**config.mk**
```make
export PLATFORM = ihp-sg13g2
export DESIGN_NAME = simt_pc_stack_flat
export DESIGN_NICKNAME = d
export VERILOG_FILES = /design/src/rtl/simt_pc_stack_if.sv /design/src/rtl/simt_pc_stack.sv /design/src/flat_wrapper.sv
export SDC_FILE = /design/constraint.sdc
export NUM_CORES = 1
export LEC_CHECK = 0
export BUFFER_PORTS_ARGS = -buffer_cell sg13g2_buf_2
export CAP_MARGIN = 0
export CORE_MARGIN = 22
export CORE_UTILIZATION = 25
export DETAILED_ROUTE_END_ITERATION = 12
export GPL_TIMING_DRIVEN = 0
export PLACE_DENSITY = 0.39
export REMOVE_ABC_BUFFERS = 1
export SYNTH_ARGS = -nofsm -noshare
export SYNTH_HDL_FRONTEND = slang
export SYNTH_SLANG_ARGS = --single-unit
```
**constraint.sdc**
```tcl
create_clock -name clk -period 3.8 [get_ports clk]
set_input_delay 0.19 -clock clk [delete_from_list [all_inputs] [get_ports clk]]
set_output_delay 0.19 -clock clk [all_outputs]
set_load 0.005 [all_outputs]
```
**src/rtl/simt_pc_stack_if.sv**
```systemverilog
// Decode/scheduler-side bus of the SIMT program-counter stack.
// The master modport is the core driving decode info; the slave modport is the PC stack.
interface simt_pc_stack_if #(
  parameter int THREADS_PER_BLOCK     = 4,
  parameter int PROGRAM_MEM_ADDR_BITS = 8,
  parameter int DATA_MEM_DATA_BITS    = 8,
  parameter int STACK_DEPTH           = 4
);
  localparam int DW = $clog2(STACK_DEPTH + 1);

  logic                             launch;
  logic [THREADS_PER_BLOCK-1:0]     thread_enable;
  logic [2:0]                       core_state;
  logic                             decoded_pc_mux;
  logic [2:0]                       decoded_nzp;
  logic [DATA_MEM_DATA_BITS-1:0]    decoded_immediate;
  logic [PROGRAM_MEM_ADDR_BITS-1:0] decoded_reconv_pc;
  logic [3*THREADS_PER_BLOCK-1:0]   nzp;

  logic [PROGRAM_MEM_ADDR_BITS-1:0] current_pc;
  logic [THREADS_PER_BLOCK-1:0]     active_mask;
  logic [DW-1:0]                    stack_depth;
  logic                             stack_overflow;

  modport master (
    output launch, thread_enable, core_state, decoded_pc_mux, decoded_nzp,
           decoded_immediate, decoded_reconv_pc, nzp,
    input  current_pc, active_mask, stack_depth, stack_overflow
  );

  modport slave (
    input  launch, thread_enable, core_state, decoded_pc_mux, decoded_nzp,
           decoded_immediate, decoded_reconv_pc, nzp,
    output current_pc, active_mask, stack_depth, stack_overflow
  );
endinterface

```
**src/rtl/simt_pc_stack.sv**
```systemverilog
// Shared per-block PC with SIMT branch divergence and a reconvergence stack.
// Divergent paths are serialised; each path pops back when it reaches its reconvergence PC.
module simt_pc_stack #(
  parameter int THREADS_PER_BLOCK     = 4,
  parameter int PROGRAM_MEM_ADDR_BITS = 8,
  parameter int DATA_MEM_DATA_BITS    = 8,
  parameter int STACK_DEPTH           = 4
) (
  input logic             clk,
  input logic             reset,
  simt_pc_stack_if.slave  bus
);
  localparam int T  = THREADS_PER_BLOCK;
  localparam int PW = PROGRAM_MEM_ADDR_BITS;
  localparam int DW = $clog2(STACK_DEPTH + 1);
  localparam logic [2:0] EXECUTE = 3'b101;

  typedef struct packed {
    logic [PW-1:0] pc;
    logic [T-1:0]  mask;
    logic [PW-1:0] rpc;
  } entry_t;

  entry_t        active_q;
  entry_t        stack_q [STACK_DEPTH];
  logic [DW-1:0] depth_q;
  logic          overflow_q;

  logic [T-1:0]  taken;
  logic [T-1:0]  not_taken;
  logic [PW-1:0] seq_pc;
  logic [PW-1:0] tgt_pc;
  logic [PW-1:0] recon_pc;
  logic [PW-1:0] cand_pc;
  logic          execute;
  logic          any_taken;
  logic          divergent;
  logic          single_push;
  logic [DW-1:0] pushes_needed;
  logic [DW-1:0] free_slots;
  logic          no_room;
  logic          do_pop;
  logic          push_en;
  entry_t        tos;

  always_comb begin
    taken = '0;
    for (int i = 0; i < T; i++) begin
      taken[i] = active_q.mask[i] & (|(bus.nzp[3*i +: 3] & bus.decoded_nzp));
    end
  end

  assign not_taken = active_q.mask & ~taken;
  assign seq_pc    = active_q.pc + PW'(1);
  assign tgt_pc    = bus.decoded_immediate[PW-1:0];
  assign recon_pc  = bus.decoded_reconv_pc;
  assign execute   = (bus.core_state == EXECUTE) && (active_q.mask != '0);
  assign any_taken = |taken;

  assign divergent = bus.decoded_pc_mux && any_taken && (taken != active_q.mask)
                     && (tgt_pc != seq_pc);
  assign cand_pc   = (bus.decoded_pc_mux && any_taken) ? tgt_pc : seq_pc;

  // A path that falls straight into the reconvergence point needs no stack entry of its own.
  assign single_push   = (seq_pc == recon_pc) || (tgt_pc == recon_pc);
  assign pushes_needed = single_push ? DW'(1) : DW'(2);
  assign free_slots    = DW'(STACK_DEPTH) - depth_q;
  assign no_room       = pushes_needed > free_slots;

  assign do_pop  = !divergent && (depth_q != '0) && (cand_pc == active_q.rpc);
  assign push_en = execute && !bus.launch && divergent && !no_room;

  always_comb begin
    tos = '0;
    for (int i = 0; i < STACK_DEPTH; i++) begin
      if (DW'(i) == depth_q - DW'(1)) tos = stack_q[i];
    end
  end

  always_ff @(posedge clk or negedge reset) begin
    if (!reset) begin
      active_q   <= '0;
      depth_q    <= '0;
      overflow_q <= 1'b0;
    end else if (bus.launch) begin
      active_q   <= '{pc: '0, mask: bus.thread_enable, rpc: '0};
      depth_q    <= '0;
      overflow_q <= 1'b0;
    end else if (execute) begin
      if (divergent) begin
        if (no_room) begin
          overflow_q  <= 1'b1;
          active_q.pc <= tgt_pc;
        end else if (seq_pc == recon_pc) begin
          active_q <= '{pc: tgt_pc, mask: taken, rpc: recon_pc};
          depth_q  <= depth_q + DW'(1);
        end else if (tgt_pc == recon_pc) begin
          active_q <= '{pc: seq_pc, mask: not_taken, rpc: recon_pc};
          depth_q  <= depth_q + DW'(1);
        end else begin
          active_q <= '{pc: seq_pc, mask: not_taken, rpc: recon_pc};
          depth_q  <= depth_q + DW'(2);
        end
      end else if (do_pop) begin
        active_q <= tos;
        depth_q  <= depth_q - DW'(1);
      end else begin
        active_q.pc <= cand_pc;
      end
    end
  end

  // Stack contents need no reset; the depth counter alone decides which entries are live.
  always_ff @(posedge clk) begin
    if (push_en) begin
      for (int i = 0; i < STACK_DEPTH; i++) begin
        if (DW'(i) == depth_q) begin
          stack_q[i] <= '{pc: recon_pc, mask: active_q.mask, rpc: active_q.rpc};
        end
        if (!single_push && (DW'(i) == depth_q + DW'(1))) begin
          stack_q[i] <= '{pc: tgt_pc, mask: taken, rpc: recon_pc};
        end
      end
    end
  end

  assign bus.current_pc     = active_q.pc;
  assign bus.active_mask    = active_q.mask;
  assign bus.stack_depth    = depth_q;
  assign bus.stack_overflow = overflow_q;
endmodule

```
**src/flat_wrapper.sv**
```systemverilog
// flat-port wrapper written by rule: the top's interface ports become plain ports
module simt_pc_stack_flat 
#(
  parameter int THREADS_PER_BLOCK     = 4,
  parameter int PROGRAM_MEM_ADDR_BITS = 8,
  parameter int DATA_MEM_DATA_BITS    = 8,
  parameter int STACK_DEPTH           = 4
)
  (clk, reset, bus_launch, bus_thread_enable, bus_core_state, bus_decoded_pc_mux, bus_decoded_nzp, bus_decoded_immediate, bus_decoded_reconv_pc, bus_nzp, bus_current_pc, bus_active_mask, bus_stack_depth, bus_stack_overflow);
  simt_pc_stack_if #(.THREADS_PER_BLOCK(THREADS_PER_BLOCK), .PROGRAM_MEM_ADDR_BITS(PROGRAM_MEM_ADDR_BITS), .DATA_MEM_DATA_BITS(DATA_MEM_DATA_BITS), .STACK_DEPTH(STACK_DEPTH)) bus_i ();
  input logic clk;
  input logic reset;
  input wire logic [$bits(bus_i.launch)-1:0] bus_launch;
  input wire logic [$bits(bus_i.thread_enable)-1:0] bus_thread_enable;
  input wire logic [$bits(bus_i.core_state)-1:0] bus_core_state;
  input wire logic [$bits(bus_i.decoded_pc_mux)-1:0] bus_decoded_pc_mux;
  input wire logic [$bits(bus_i.decoded_nzp)-1:0] bus_decoded_nzp;
  input wire logic [$bits(bus_i.decoded_immediate)-1:0] bus_decoded_immediate;
  input wire logic [$bits(bus_i.decoded_reconv_pc)-1:0] bus_decoded_reconv_pc;
  input wire logic [$bits(bus_i.nzp)-1:0] bus_nzp;
  output wire logic [$bits(bus_i.current_pc)-1:0] bus_current_pc;
  output wire logic [$bits(bus_i.active_mask)-1:0] bus_active_mask;
  output wire logic [$bits(bus_i.stack_depth)-1:0] bus_stack_depth;
  output wire logic [$bits(bus_i.stack_overflow)-1:0] bus_stack_overflow;
  assign bus_i.launch = bus_launch;
  assign bus_i.thread_enable = bus_thread_enable;
  assign bus_i.core_state = bus_core_state;
  assign bus_i.decoded_pc_mux = bus_decoded_pc_mux;
  assign bus_i.decoded_nzp = bus_decoded_nzp;
  assign bus_i.decoded_immediate = bus_decoded_immediate;
  assign bus_i.decoded_reconv_pc = bus_decoded_reconv_pc;
  assign bus_i.nzp = bus_nzp;
  assign bus_current_pc = bus_i.current_pc;
  assign bus_active_mask = bus_i.active_mask;
  assign bus_stack_depth = bus_i.stack_depth;
  assign bus_stack_overflow = bus_i.stack_overflow;
  simt_pc_stack #(.THREADS_PER_BLOCK(THREADS_PER_BLOCK), .PROGRAM_MEM_ADDR_BITS(PROGRAM_MEM_ADDR_BITS), .DATA_MEM_DATA_BITS(DATA_MEM_DATA_BITS), .STACK_DEPTH(STACK_DEPTH)) u_core (.clk(clk), .reset(reset), .bus(bus_i));
endmodule
```
Yosys cells after proc, flatten, opt, wreduce, memory -nomap -nowiden --
Memories as Yosys holds them, arrays and structs flattened. Cells that the tools add are included.
Operators by class: $add $sub $neg 5, magnitude comparators 1, equality and inequality tests 16, muxes and demuxes 59, bitwise operators 14, reduce and logical (&&, ||, !) cells 36
Operators with widths (number):
- 2-to-1 mux 20 bit | 14
- OR reduction 20 bit | 2
- 2-to-1 mux 1 bit | 30
- equality test 8 bit | 3
- 2-to-1 mux 12 bit | 2
- 2-to-1 mux 8 bit | 3
- 2-to-1 mux 3 bit | 7
- equality test 2 x 3 -> 1 bit (first input constant) | 6
- logical AND 1 bit | 13
- AND 3 bit | 4
- OR reduction 3 bit | 4
- equality test 1 x 3 -> 1 bit (first input constant) | 3
- logical NOT 3 bit | 3
- adder 8 x 1 -> 8 bit (second input constant) | 1
- inequality test 8 bit | 1
- 2-to-1 mux 2 bit | 3
- AND reduction 3 bit | 2
- nonzero test 2 bit | 3
- nonzero test 3 bit | 2
- AND 1 bit | 4
- AND 4 bit | 1
- logical NOT 1 bit | 4
- inequality test 4 bit | 1
- inverter 4 bit | 1
- other kinds (11) | 14
Word-level totals: register bits 24, bits in writable memories 80, bits of input ports 42, output and inout bits 16, logic and storage cells 137, memories 1
Memory list:
- u_core.stack_q | words 4, bits a word 20, rd ports 4, clocked after Yosys merged registers in 0, wr ports 2, line simt_pc_stack.sv:25 | entry_t stack_q [STACK_DEPTH];

Logic depth before layout (Yosys ltp) --
Gate-level depths: netlist (run 1).
word-level depth 14, depth in mapped cells 16, depth with buffers taken out 9

Worst setup path before layout (run 1) --
OpenSTA, ideal clock, no wires.
kind register -> register, start register u_core.active_q, in the netlist u_core.bus.current_pc[2], end memory u_core.stack_q[2][14] (netlist bit), library setup time 123 ps, data arrival time 1789 ps, required time 3677 ps, slack 1888 ps, cell stages (with the launch flop) 16, path buffers 7, clock period less this slack 1912 ps, cell sequence dfrbpq_1 buf_8 and4_1 buf_2 nand4_1 buf_2 a21oi_1 nor4_2 a21oi_1 buf_4 and4_1 buf_2 buf_8 and2_1 buf_2 mux2_1
RTL lines:
- from (decl) | line simt_pc_stack.sv:24 | entry_t active_q;
- from (signal assigned) | line simt_pc_stack.sv:86 | active_q <= '{pc: '0, mask: bus.thread_enable, rpc: '0};
- from (signal assigned) | line simt_pc_stack.sv:95 | active_q <= '{pc: tgt_pc, mask: taken, rpc: recon_pc};
- from (signal assigned) | line simt_pc_stack.sv:98 | active_q <= '{pc: seq_pc, mask: not_taken, rpc: recon_pc};
- to (decl) | line simt_pc_stack.sv:25

==> flow_metrics.py, run 1 <==
metrics = {
    "detailed_routing": {
        "drtPass1Iterations": 5,
        "routedLengthmetal2_um": 21300,
        "wl_per_cell_um": 42.3,
        "dr_wl_metal4_um": 1460,
        "routed_wl_um": 44100,
        "vias_per_cell": 6.79,
        "dr_wl_metal3_um": 21400,
        "antenna_left": 0,
        "drt-initial-drc-count": 373,
        "drc": 0,
        "vias": 7085,
    },
    "flow_run": {
        "maxCapViolCount": 0,
    },
    "grt": {
        "grt_pass1_vias": 7261,
        "antenna_found_initial": 0,
        "grt_max_degree": 17,
        "grt_overflow": 0,
        "grt_pass1_wl_um": 62100,
        "grtUsageTotal_pct": 7.63,
    },
    "final_layout": {
        "drive_above_1_share_pct": 10.1,
        "final_cell_area_sq_um": 15200,
        "n_antenna_cell": 0,
        "synthToLayoutAreaGrowth_pct": 13.0,
        "final_cells": 1043,
        "nets": 1079,
    },
    "worst_setup_path": {
        "crit_path_max_fanout": 8,
        "cp_common_cell": "buf_2",
        "crit_required_ns": 3.97,
        "crit_path_top_delay_cell": "or2_2",
        "end_kind": "flip-flop",
        "critical_path.cell_chain": "buf_2 -> nand4_1 -> buf_4 -> buf_2 -> o21ai_1 -> buf_1 -> a21oi_1 -> nor4_2 -> a21oi_1 -> buf_1 -> buf_2 -> buf_1 -> and4_1 -> buf_1 -> buf_2 -> and2_1 -> buf_2 -> buf_2 -> or2_2 -> o21ai_1",
        "timing_worst_setup_path_type": "reg2reg",
        "crit_arrival_ns": 3.73,
        "startpoint_type": "flip-flop",
        "critPathMaxStageDelay_ns": 0.25,
    },
    "placement": {
        "gp_congestion": 0.514,
        "portBuffers": 57,
        "post_dp_cell_area_sq_um": 14300,
        "dp_hpwl_um": 34000,
        "preCtsSetupSlack_ns": -0.660,
        "placed_cells": 1011,
    },
    "timing": {
        "slew_viol_final": 0,
        "timing.hold.ws_ns": 0.0912,
        "hold_viol_final": 0,
        "worst_pin_slew_ns": 0.723,
        "period_needed_ns": 3.56,
        "fmax_mhz": 281,
        "drv_fanout": 1,
        "final.period_utilization_pct": 93.6,
        "slew_headroom_pct": 71.2,
        "fin_skew_ns": 0.0140,
        "setup_violations": 0,
        "grt_setup_unrepaired": "false",
        "fin_ws_ns": 0.242,
    },
    "logic_synthesis": {
        "synthCells": 879,
        "ys_seq_elements": 104,
        "synth.distinct_cells": 35,
        "synth_top_area_share_pct": 37.9,
        "synth-main-ff-cell": "dfrbpq_1",
        "synth_area_leaders": "dfrbpq_1 (38%), mux2_1 (13%), a22oi_1 (6.9%)",
        "syn_area_sq_um": 13500,
        "yosysTopAreaCell": "dfrbpq_1",
        "synth_common_cells": "dfrbpq_1 (104), mux2_1 (96), a22oi_1 (85)",
        "yosysSeqAreaShare_pct": 37.9,
        "synth_warnings": 1,
        "synth_most_common_cell": "dfrbpq_1",
        "synth_area_per_cell_sq_um": 15.3,
    },
    "die": {
        "dieArea_sq_um": 76200,
        "core_area_sq_um": 53500,
        "num_rows": 61,
        "io_pins": 58,
        "die_y_um": 276,
        "start_util_pct": 25.2,
        "tap_cells": 0,
        "die_width_um": 276,
    },
    "clocking": {
        "clkSlewWorstSetupHoldPaths_ns": 0.03,
        "clock_sinks": 104,
        "cts_max_level": 4,
        "clk_path_buf_depth": 2,
        "cts_buffers": 17,
        "clkLatencyLatePin_ns": 0.31,
        "root_buffer": "buf_8",
        "cts_tree": "built",
    },
    "hold_path": {
        "min_path_type": "in2reg",
    },
    "power": {
        "ir_drop_mv": 4.12,
        "power_density_nw_per_um2": 202,
        "finalPower_uw": 3070,
        "p_leak_uw": 2.44,
    },
    "run_status": {
        "status": "finished, violations left",
        "violations": "fanout limit",
    },
}
kinds of logic after synthesis:
| family | share of synthesized area, % |
|---|---|
| AO/OA/AOI/OAI | 19.2 |
| XOR/XNOR | 2.70 |
| buffers and inverters | 9.44 |
| flip-flops | 37.9 |
| multiplexers | 12.9 |
| other | 0.0540 |
| AND/OR/NAND/NOR | 17.8 |
cell usage in the layout (no fill, tap or decap), types with 10 or more instances in the layout:
cell and n:
inv_1 42, buf_1 108, xor2_1 13, mux2_1 96, tiehi 80, a21oi_1 50, nor2_1 29, nand3_1 37
buf_2 73, a21o_1 27, and3_1 14, xnor2_1 12, and2_1 23, a221oi_1 22, a22oi_1 85, nand2_1 60
nor2b_1 15, nand2b_1 12, buf_16 16, dfrbpq_1 104, o21ai_1 57, or3_1 10
per-layer routing:
metal | GRT usage (%) | part of all wire (%) | up-vias
Metal2 | 17.6 | 48 | 3455
Metal5 | 0 | 0.0068 | -
Metal1 | - | - | 3448
Metal4 | 0.232 | 3.3 | 2
Metal3 | 13.1 | 48 | 180
state kept, by name, indices dropped and copies added (netlist names):
name / cells
u_core.active_q: 8
u_core.bus.active_mask: 4
u_core.bus.current_pc: 8
u_core.bus.stack_depth: 3
u_core.bus.stack_overflow: 1
u_core.stack_q: 80
cell type report:
| class | instances | area, sq um |
|---|---|---|
| timing repair buffer | 182 | 1460 |
| sequential | 104 | 5090 |
| clock inverter | 8 | 43.5 |
| multi-input combinational | 618 | 7090 |
| fill | 3694 | 38300 |
| clock buffer | 17 | 749 |
| inverter | 34 | 185 |
| tie | 80 | 581 |
timing repair:
action / CTS / global route
resized for setup: 8 / 8
pin swaps: 3 / 1
endpoints found under the setup margin: 61 / 43
hold buffers: 0 / 0
gates cloned: 0 / 0
setup buffers: 5 / 3
path summary, 6_finish.rpt:
path / start / endpoint / slack [ns] / depth (start not counted)
setup / recovery: u_core.bus.current_pc[2] / u_core.stack_q[1][10] / 0.24 / 20
setup reg to reg: u_core.bus.current_pc[2] / u_core.stack_q[1][10] / 0.24 / 20
max in group asynchronous: reset / u_core.active_q[2] / 3.10 / 3
hold / removal: bus_decoded_immediate[4] / u_core.stack_q[0][16] / 0.09 / 3
hold reg to reg: u_core.stack_q[2][10] / u_core.stack_q[2][10] / 0.29 / 2
min in group asynchronous: reset / u_core.bus.active_mask[3] / 0.28 / 2
power breakdown:
group          internal, uW  switching, uW
logic                   154            211
clock network           638            378
registers              1640           42.5
total                  2430            631
critical path: cells and delay by family (launching register included):
family | cells | cell delay, ns
AOI/OAI and AO/OA | 4 | 0.46
buffers and inverters | 11 | 1.86
DFF | 1 | 0.24
and+or+nand+nor | 5 | 0.85
stage by stage:
stage                     utilization (%)  TNS, ns
after CTS                            28.4        0
final                                28.4        0
after global placement               25.2  -112.68
after floorplan                         -        0
after global routing                 28.4        0
after detailed placement             26.8   -18.03
No activity file was read; power rests on OpenSTA's default activity.
==> run 2, diff against run 1 <==
--- a/config.mk
+++ b/config.mk
@@ -5,7 +5,7 @@
 export SDC_FILE = /design/constraint.sdc
 export NUM_CORES = 1
 export LEC_CHECK = 0
-export BUFFER_PORTS_ARGS = -buffer_cell sg13g2_buf_2
+export BUFFER_PORTS_ARGS = -buffer_cell sg13g2_buf_1
 export CAP_MARGIN = 0
 export CORE_MARGIN = 22
 export CORE_UTILIZATION = 25
==> flow_metrics.py, run 2 (synthesis gave the netlist of run 1 again) <==
metrics = {
    "worst_setup_path": {
        "cp_common_cell": "buf_2",
        "crit_arrival_ns": 3.73,
        "cpLargestDelayFamily": "buffers and inverters",
        "crit_path_max_fanout": 8,
        "crit_path_top_delay_cell": "buf_2",
        "critPathMaxStageDelay_ns": 0.23,
        "startpoint_type": "flip-flop",
        "crit_required_ns": 3.98,
        "ff2ff_path_depth": 19,
        "critical_path.cell_chain": "buf_1 -> nand4_1 -> buf_4 -> buf_1 -> nor3_2 -> or3_1 -> a221oi_1 -> a21oi_1 -> buf_1 -> buf_2 -> buf_2 -> and4_1 -> buf_1 -> buf_2 -> and2_1 -> buf_2 -> buf_2 -> or2_2 -> o21ai_1",
        "timing_worst_setup_path_type": "reg2reg",
        "timing.critical_path.buf_inv": 10,
        "end_kind": "flip-flop",
        "path_depth": 19,
    },
    "clocking": {
        "ctsHoldBuffers": 0,
        "cts_tree": "built",
        "cts_max_level": 4,
        "clk_path_buf_depth": 2,
        "clock_sinks": 104,
        "root_buffer": "buf_8",
        "clkLatencyLatePin_ns": 0.31,
        "cts_buffers": 17,
        "clkSlewWorstSetupHoldPaths_ns": 0.03,
    },
    "grt": {
        "grt_overflow": 0,
        "grt_max_degree": 17,
        "grt_pass1_vias": 7133,
        "antenna_found_initial": 0,
        "grt_pass1_wl_um": 62000,
        "grtUsageTotal_pct": 7.60,
    },
    "detailed_routing": {
        "dr_wl_metal4_um": 1290,
        "dr_wl_metal3_um": 21200,
        "vias": 6995,
        "antenna_left": 0,
        "drtPass1Iterations": 5,
        "drt-initial-drc-count": 386,
        "routedLengthmetal2_um": 21600,
        "routed_wl_um": 44100,
        "drc": 0,
        "vias_per_cell": 6.75,
        "wl_per_cell_um": 42.5,
    },
    "final_layout": {
        "final_common_cell": "buf_1",
        "finalCoreUtilization_pct": 28.2,
        "synthToLayoutAreaGrowth_pct": 11.9,
        "nets": 1073,
        "layout.area.seq_sq_um": 5090,
        "largest_reg_flops": 80,
        "final_cell_area_sq_um": 15000,
        "top_register": "u_core.stack_q",
        "fillers": 3707,
        "layout_common_cells": "buf_1 (163), dfrbpq_1 (104), mux2_1 (96)",
        "drive_above_1_share_pct": 4.24,
        "n_antenna_cell": 0,
        "multiInputGateArea_sq_um": 7090,
    },
    "power": {
        "finalPower_uw": 3060,
        "ir_drop_mv": 3.74,
        "p_leak_uw": 2.45,
        "power_density_nw_per_um2": 203,
    },
    "timing": {
        "grt_setup_unrepaired": "false",
        "setup_violations": 0,
        "period_needed_ns": 3.55,
        "worst_pin_slew_ns": 0.673,
        "fmax_mhz": 282,
        "fin_skew_ns": 0.00539,
        "slew_viol_final": 0,
        "final.period_utilization_pct": 93.3,
        "drv_fanout": 1,
        "hold_viol_final": 0,
        "timing.hold.ws_ns": 0.101,
        "slew_headroom_pct": 73.2,
    },
    "hold_path": {
        "min_path_cells": 3,
        "min_path_type": "in2reg",
    },
    "die": {
        "dieArea_sq_um": 76200,
        "tap_cells": 0,
        "io_pins": 58,
        "die_y_um": 276,
        "start_util_pct": 25.2,
        "die_width_um": 276,
        "num_rows": 61,
        "core_area_sq_um": 53500,
    },
    "placement": {
        "post_dp_cell_area_sq_um": 14200,
        "portBuffers": 57,
        "gp_congestion": 0.513,
        "dp_hpwl_um": 34300,
    },
    "run_status": {
        "status": "finished, violations left",
        "violations": "fanout limit",
    },
    "flow_run": {
        "maxCapViolCount": 0,
    },
}
==> run 2: tightest hold or removal path, delay by kind of cell <==
family,cells,cell delay [ns]
AOI/OAI and AO/OA,2,0.10
buffers and inverters,1,0.07
==> run 2: per-layer routing <==
metal | GRT usage (%) | vias up | part of all wire, %
Metal1 | - | 3451 | -
Metal2 | 17.5 | 3399 | 49
Metal3 | 13.1 | 145 | 48
Metal4 | 0.255 | 0 | 2.9
Metal5 | 0 | - | 0
==> run 2: layout make-up <==
cell class / count / share of cell area (%)
Inverter: 34 / 1.23
Sequential cell: 104 / 33.9
Clock buffer: 17 / 4.98
Clock inverter: 8 / 0.289
Multi-Input combinational cell: 618 / 47.1
Tie cell: 80 / 3.86
Timing Repair Buffer: 176 / 8.68
==> run 2: what timing repair did <==
action | in CTS | in global routing
cloned | 0 | 0
pin swaps | 1 | 0
setup endpoints to repair | 62 | 47
setup buffers | 2 | 0
endpoints found under the hold margin | 0 | 0
resized for setup | 6 | 9
==> run 2: worst paths after layout <==
path / endpoint / slack, ns / start
worst max-delay path: u_core.stack_q[1][14] / 0.25 / u_core.bus.current_pc[2]
worst min-delay path: u_core.stack_q[0][16] / 0.10 / bus_decoded_immediate[4]
worst max register to register: u_core.stack_q[1][14] / 0.25 / u_core.bus.current_pc[2]
worst min register to register: u_core.stack_q[2][1] / 0.29 / u_core.stack_q[2][1]
max in group asynchronous: u_core.active_q[0] / 3.05 / reset
min in group asynchronous: u_core.bus.stack_overflow / 0.29 / reset
==> run 2: through the flow <==
stage / instances / setup TNS (ns) / setup WS, ns
CTS: 1038 / 0 / 0.00882
global route: 1037 / 0 / 0.00502
detailed placement: 1011 / -13.46 / -0.572
floorplan: 836 / 0 / 0.615
global placement: 893 / -109.59 / -1.54
finish: 1037 / 0 / 0.254
==> run 2: power by group <==
part	switching, uW	total, uW	internal (uW)
logic	214	362	148
registers	40.1	1680	1640
clock network	378	1020	638
total	632	3060	2430
==> run 3, diff against run 2 <==
--- a/config.mk
+++ b/config.mk
@@ -5,9 +5,8 @@
 export SDC_FILE = /design/constraint.sdc
 export NUM_CORES = 1
 export LEC_CHECK = 0
-export BUFFER_PORTS_ARGS = -buffer_cell sg13g2_buf_1
+export BUFFER_PORTS_ARGS = -buffer_cell sg13g2_buf_2
 export CAP_MARGIN = 0
-export CORE_MARGIN = 22
 export CORE_UTILIZATION = 25
 export DETAILED_ROUTE_END_ITERATION = 12
 export GPL_TIMING_DRIVEN = 0
==> flow_metrics.py, run 3 (synthesis gave the netlist of run 1 again) <==
metrics = {
    "final_layout": {
        "final_cells": 1043,
        "drive_above_1_share_pct": 9.11,
        "layout_common_cells": "buf_1 (115), dfrbpq_1 (104), mux2_1 (96)",
        "final_common_cell": "buf_1",
        "largest_reg_flops": 80,
        "top_register": "u_core.stack_q",
        "n_antenna_cell": 0,
        "nets": 1079,
        "synthToLayoutAreaGrowth_pct": 12.9,
        "fillers": 3693,
    },
    "detailed_routing": {
        "dr_wl_metal4_um": 1010,
        "antenna_left": 0,
        "wl_per_cell_um": 41.0,
        "dr_wl_metal3_um": 20500,
        "routed_wl_um": 42700,
        "vias_per_cell": 6.71,
        "routedLengthmetal2_um": 21100,
        "drtPass1Iterations": 5,
        "drc": 0,
        "drt-initial-drc-count": 457,
        "vias": 6998,
    },
    "worst_setup_path": {
        "crit_arrival_ns": 3.65,
        "r2r_slack_ns": 0.30,
        "end_kind": "flip-flop",
        "crit_required_ns": 3.95,
        "timing_worst_setup_path_type": "reg2reg",
        "startpoint_type": "flip-flop",
        "crit_path_max_fanout": 8,
    },
    "clocking": {
        "clk_path_buf_depth": 2,
        "root_buffer": "buf_8",
        "cts_buffers": 17,
        "clkSlewWorstSetupHoldPaths_ns": 0.03,
        "clock_sinks": 104,
        "cts_max_level": 4,
        "cts_tree": "built",
        "clkLatencyLatePin_ns": 0.31,
    },
    "die": {
        "tap_cells": 0,
        "io_pins": 58,
        "die_width_um": 267,
        "dieArea_sq_um": 71300,
        "core_area_sq_um": 53300,
        "num_rows": 61,
        "start_util_pct": 25.2,
        "die_y_um": 267,
    },
    "run_status": {
        "violations": "fanout limit",
        "status": "finished, violations left",
    },
    "timing": {
        "worst_pin_slew_ns": 0.760,
        "grt_setup_unrepaired": "false",
        "drv_fanout": 1,
        "period_needed_ns": 3.50,
        "hold_viol_final": 0,
        "slew_headroom_pct": 69.7,
        "tns_ns": 0,
        "slew_viol_final": 0,
        "setup_violations": 0,
        "fin_skew_ns": 0.00624,
        "final.period_utilization_pct": 92.1,
        "fmax_mhz": 286,
    },
    "grt": {
        "antenna_found_initial": 0,
        "grt_overflow": 0,
        "grt_pass1_wl_um": 60900,
        "grt_max_degree": 17,
        "grtUsageTotal_pct": 7.85,
        "grt_pass1_vias": 7377,
    },
    "placement": {
        "portBuffers": 57,
        "placed_cells": 1014,
        "gp_congestion": 0.528,
        "dp_hpwl_um": 33100,
    },
    "hold_path": {
        "min_path_type": "in2reg",
    },
    "power": {
        "ir_drop_mv": 3.64,
        "p_leak_uw": 2.43,
        "power_density_nw_per_um2": 202,
    },
    "flow_run": {
        "maxCapViolCount": 0,
    },
}
-- run 3: worst max-delay path: stages (launching register included) --
cell	delay, ns
dfrbpq_1	0.20
buf_1	0.23
and4_1	0.31
a21oi_1	0.18
or3_1	0.19
a221oi_1	0.25
a21oi_1	0.11
buf_1	0.13
buf_1	0.19
nand2_2	0.16
or4_1	0.12
buf_1	0.26
buf_1	0.30
nand2_1	0.47
o21ai_1	0.22
-- run 3: where the power goes --
group | switching (uW) | internal, uW | total [uW]
registers | 44.2 | 1640 | 1690
clock network | 377 | 638 | 1020
logic | 211 | 154 | 365
-- run 3: metal layers --
metal / up-vias / track usage (%) / part of all wire, %
Metal1: 3458 / - / -
Metal2: 3342 / 18.2 / 49
Metal3: 185 / 13.7 / 48
Metal4: 13 / 0 / 2.4
Metal5: - / 0 / 0.23
-- run 3: path summary, 6_finish.rpt --
check                                         start                   endpoint  cells past startpoint
max                        u_core.bus.current_pc[2]      u_core.stack_q[0][14]                     14
min                        bus_decoded_immediate[4]      u_core.stack_q[0][16]                      3
max reg2reg                u_core.bus.current_pc[2]      u_core.stack_q[0][14]                     14
min reg2reg                    u_core.stack_q[2][1]       u_core.stack_q[2][1]                      2
max in group asynchronous                     reset   u_core.bus.current_pc[4]                      3
min in group asynchronous                     reset  u_core.bus.stack_overflow                      1
-- run 3: layout make-up --
type | instances | area [sq um] | share of cell area, %
Timing Repair Buffer | 182 | 1450 | 9.54
Multi-Input combinational cell | 618 | 7080 | 46.6
Inverter | 34 | 185 | 1.22
Tie cell | 80 | 581 | 3.82
Sequential cell | 104 | 5090 | 33.6
Clock buffer | 17 | 749 | 4.94
Clock inverter | 8 | 43.5 | 0.287
-- run 3: timing repair --
item                       CTS  global route
pin swaps                    2             0
setup endpoints to repair   34            37
gates resized for setup      1             7
setup buffers                4             0
hold buffers                 0             0
-- run 3: stage by stage --
stage | utilization, % | setup slack [ns] | total power [uW] | hold slack [ns] | cell area, sq um
3_3_place_gp | 25.2 | -1.48 | 2040 | 0.278 | 13500
5_1_grt | 28.5 | 0.0187 | 3160 | 0.0758 | 15200
4_1_cts | 28.4 | 0.0352 | 3070 | 0.0736 | 15200
3_5_place_dp | 26.9 | -0.269 | 2060 | 0.279 | 14300
6_report | 28.5 | 0.299 | 3070 | 0.0971 | 15200
2_1_floorplan | - | 0.615 | 1900 | 0.243 | 12900
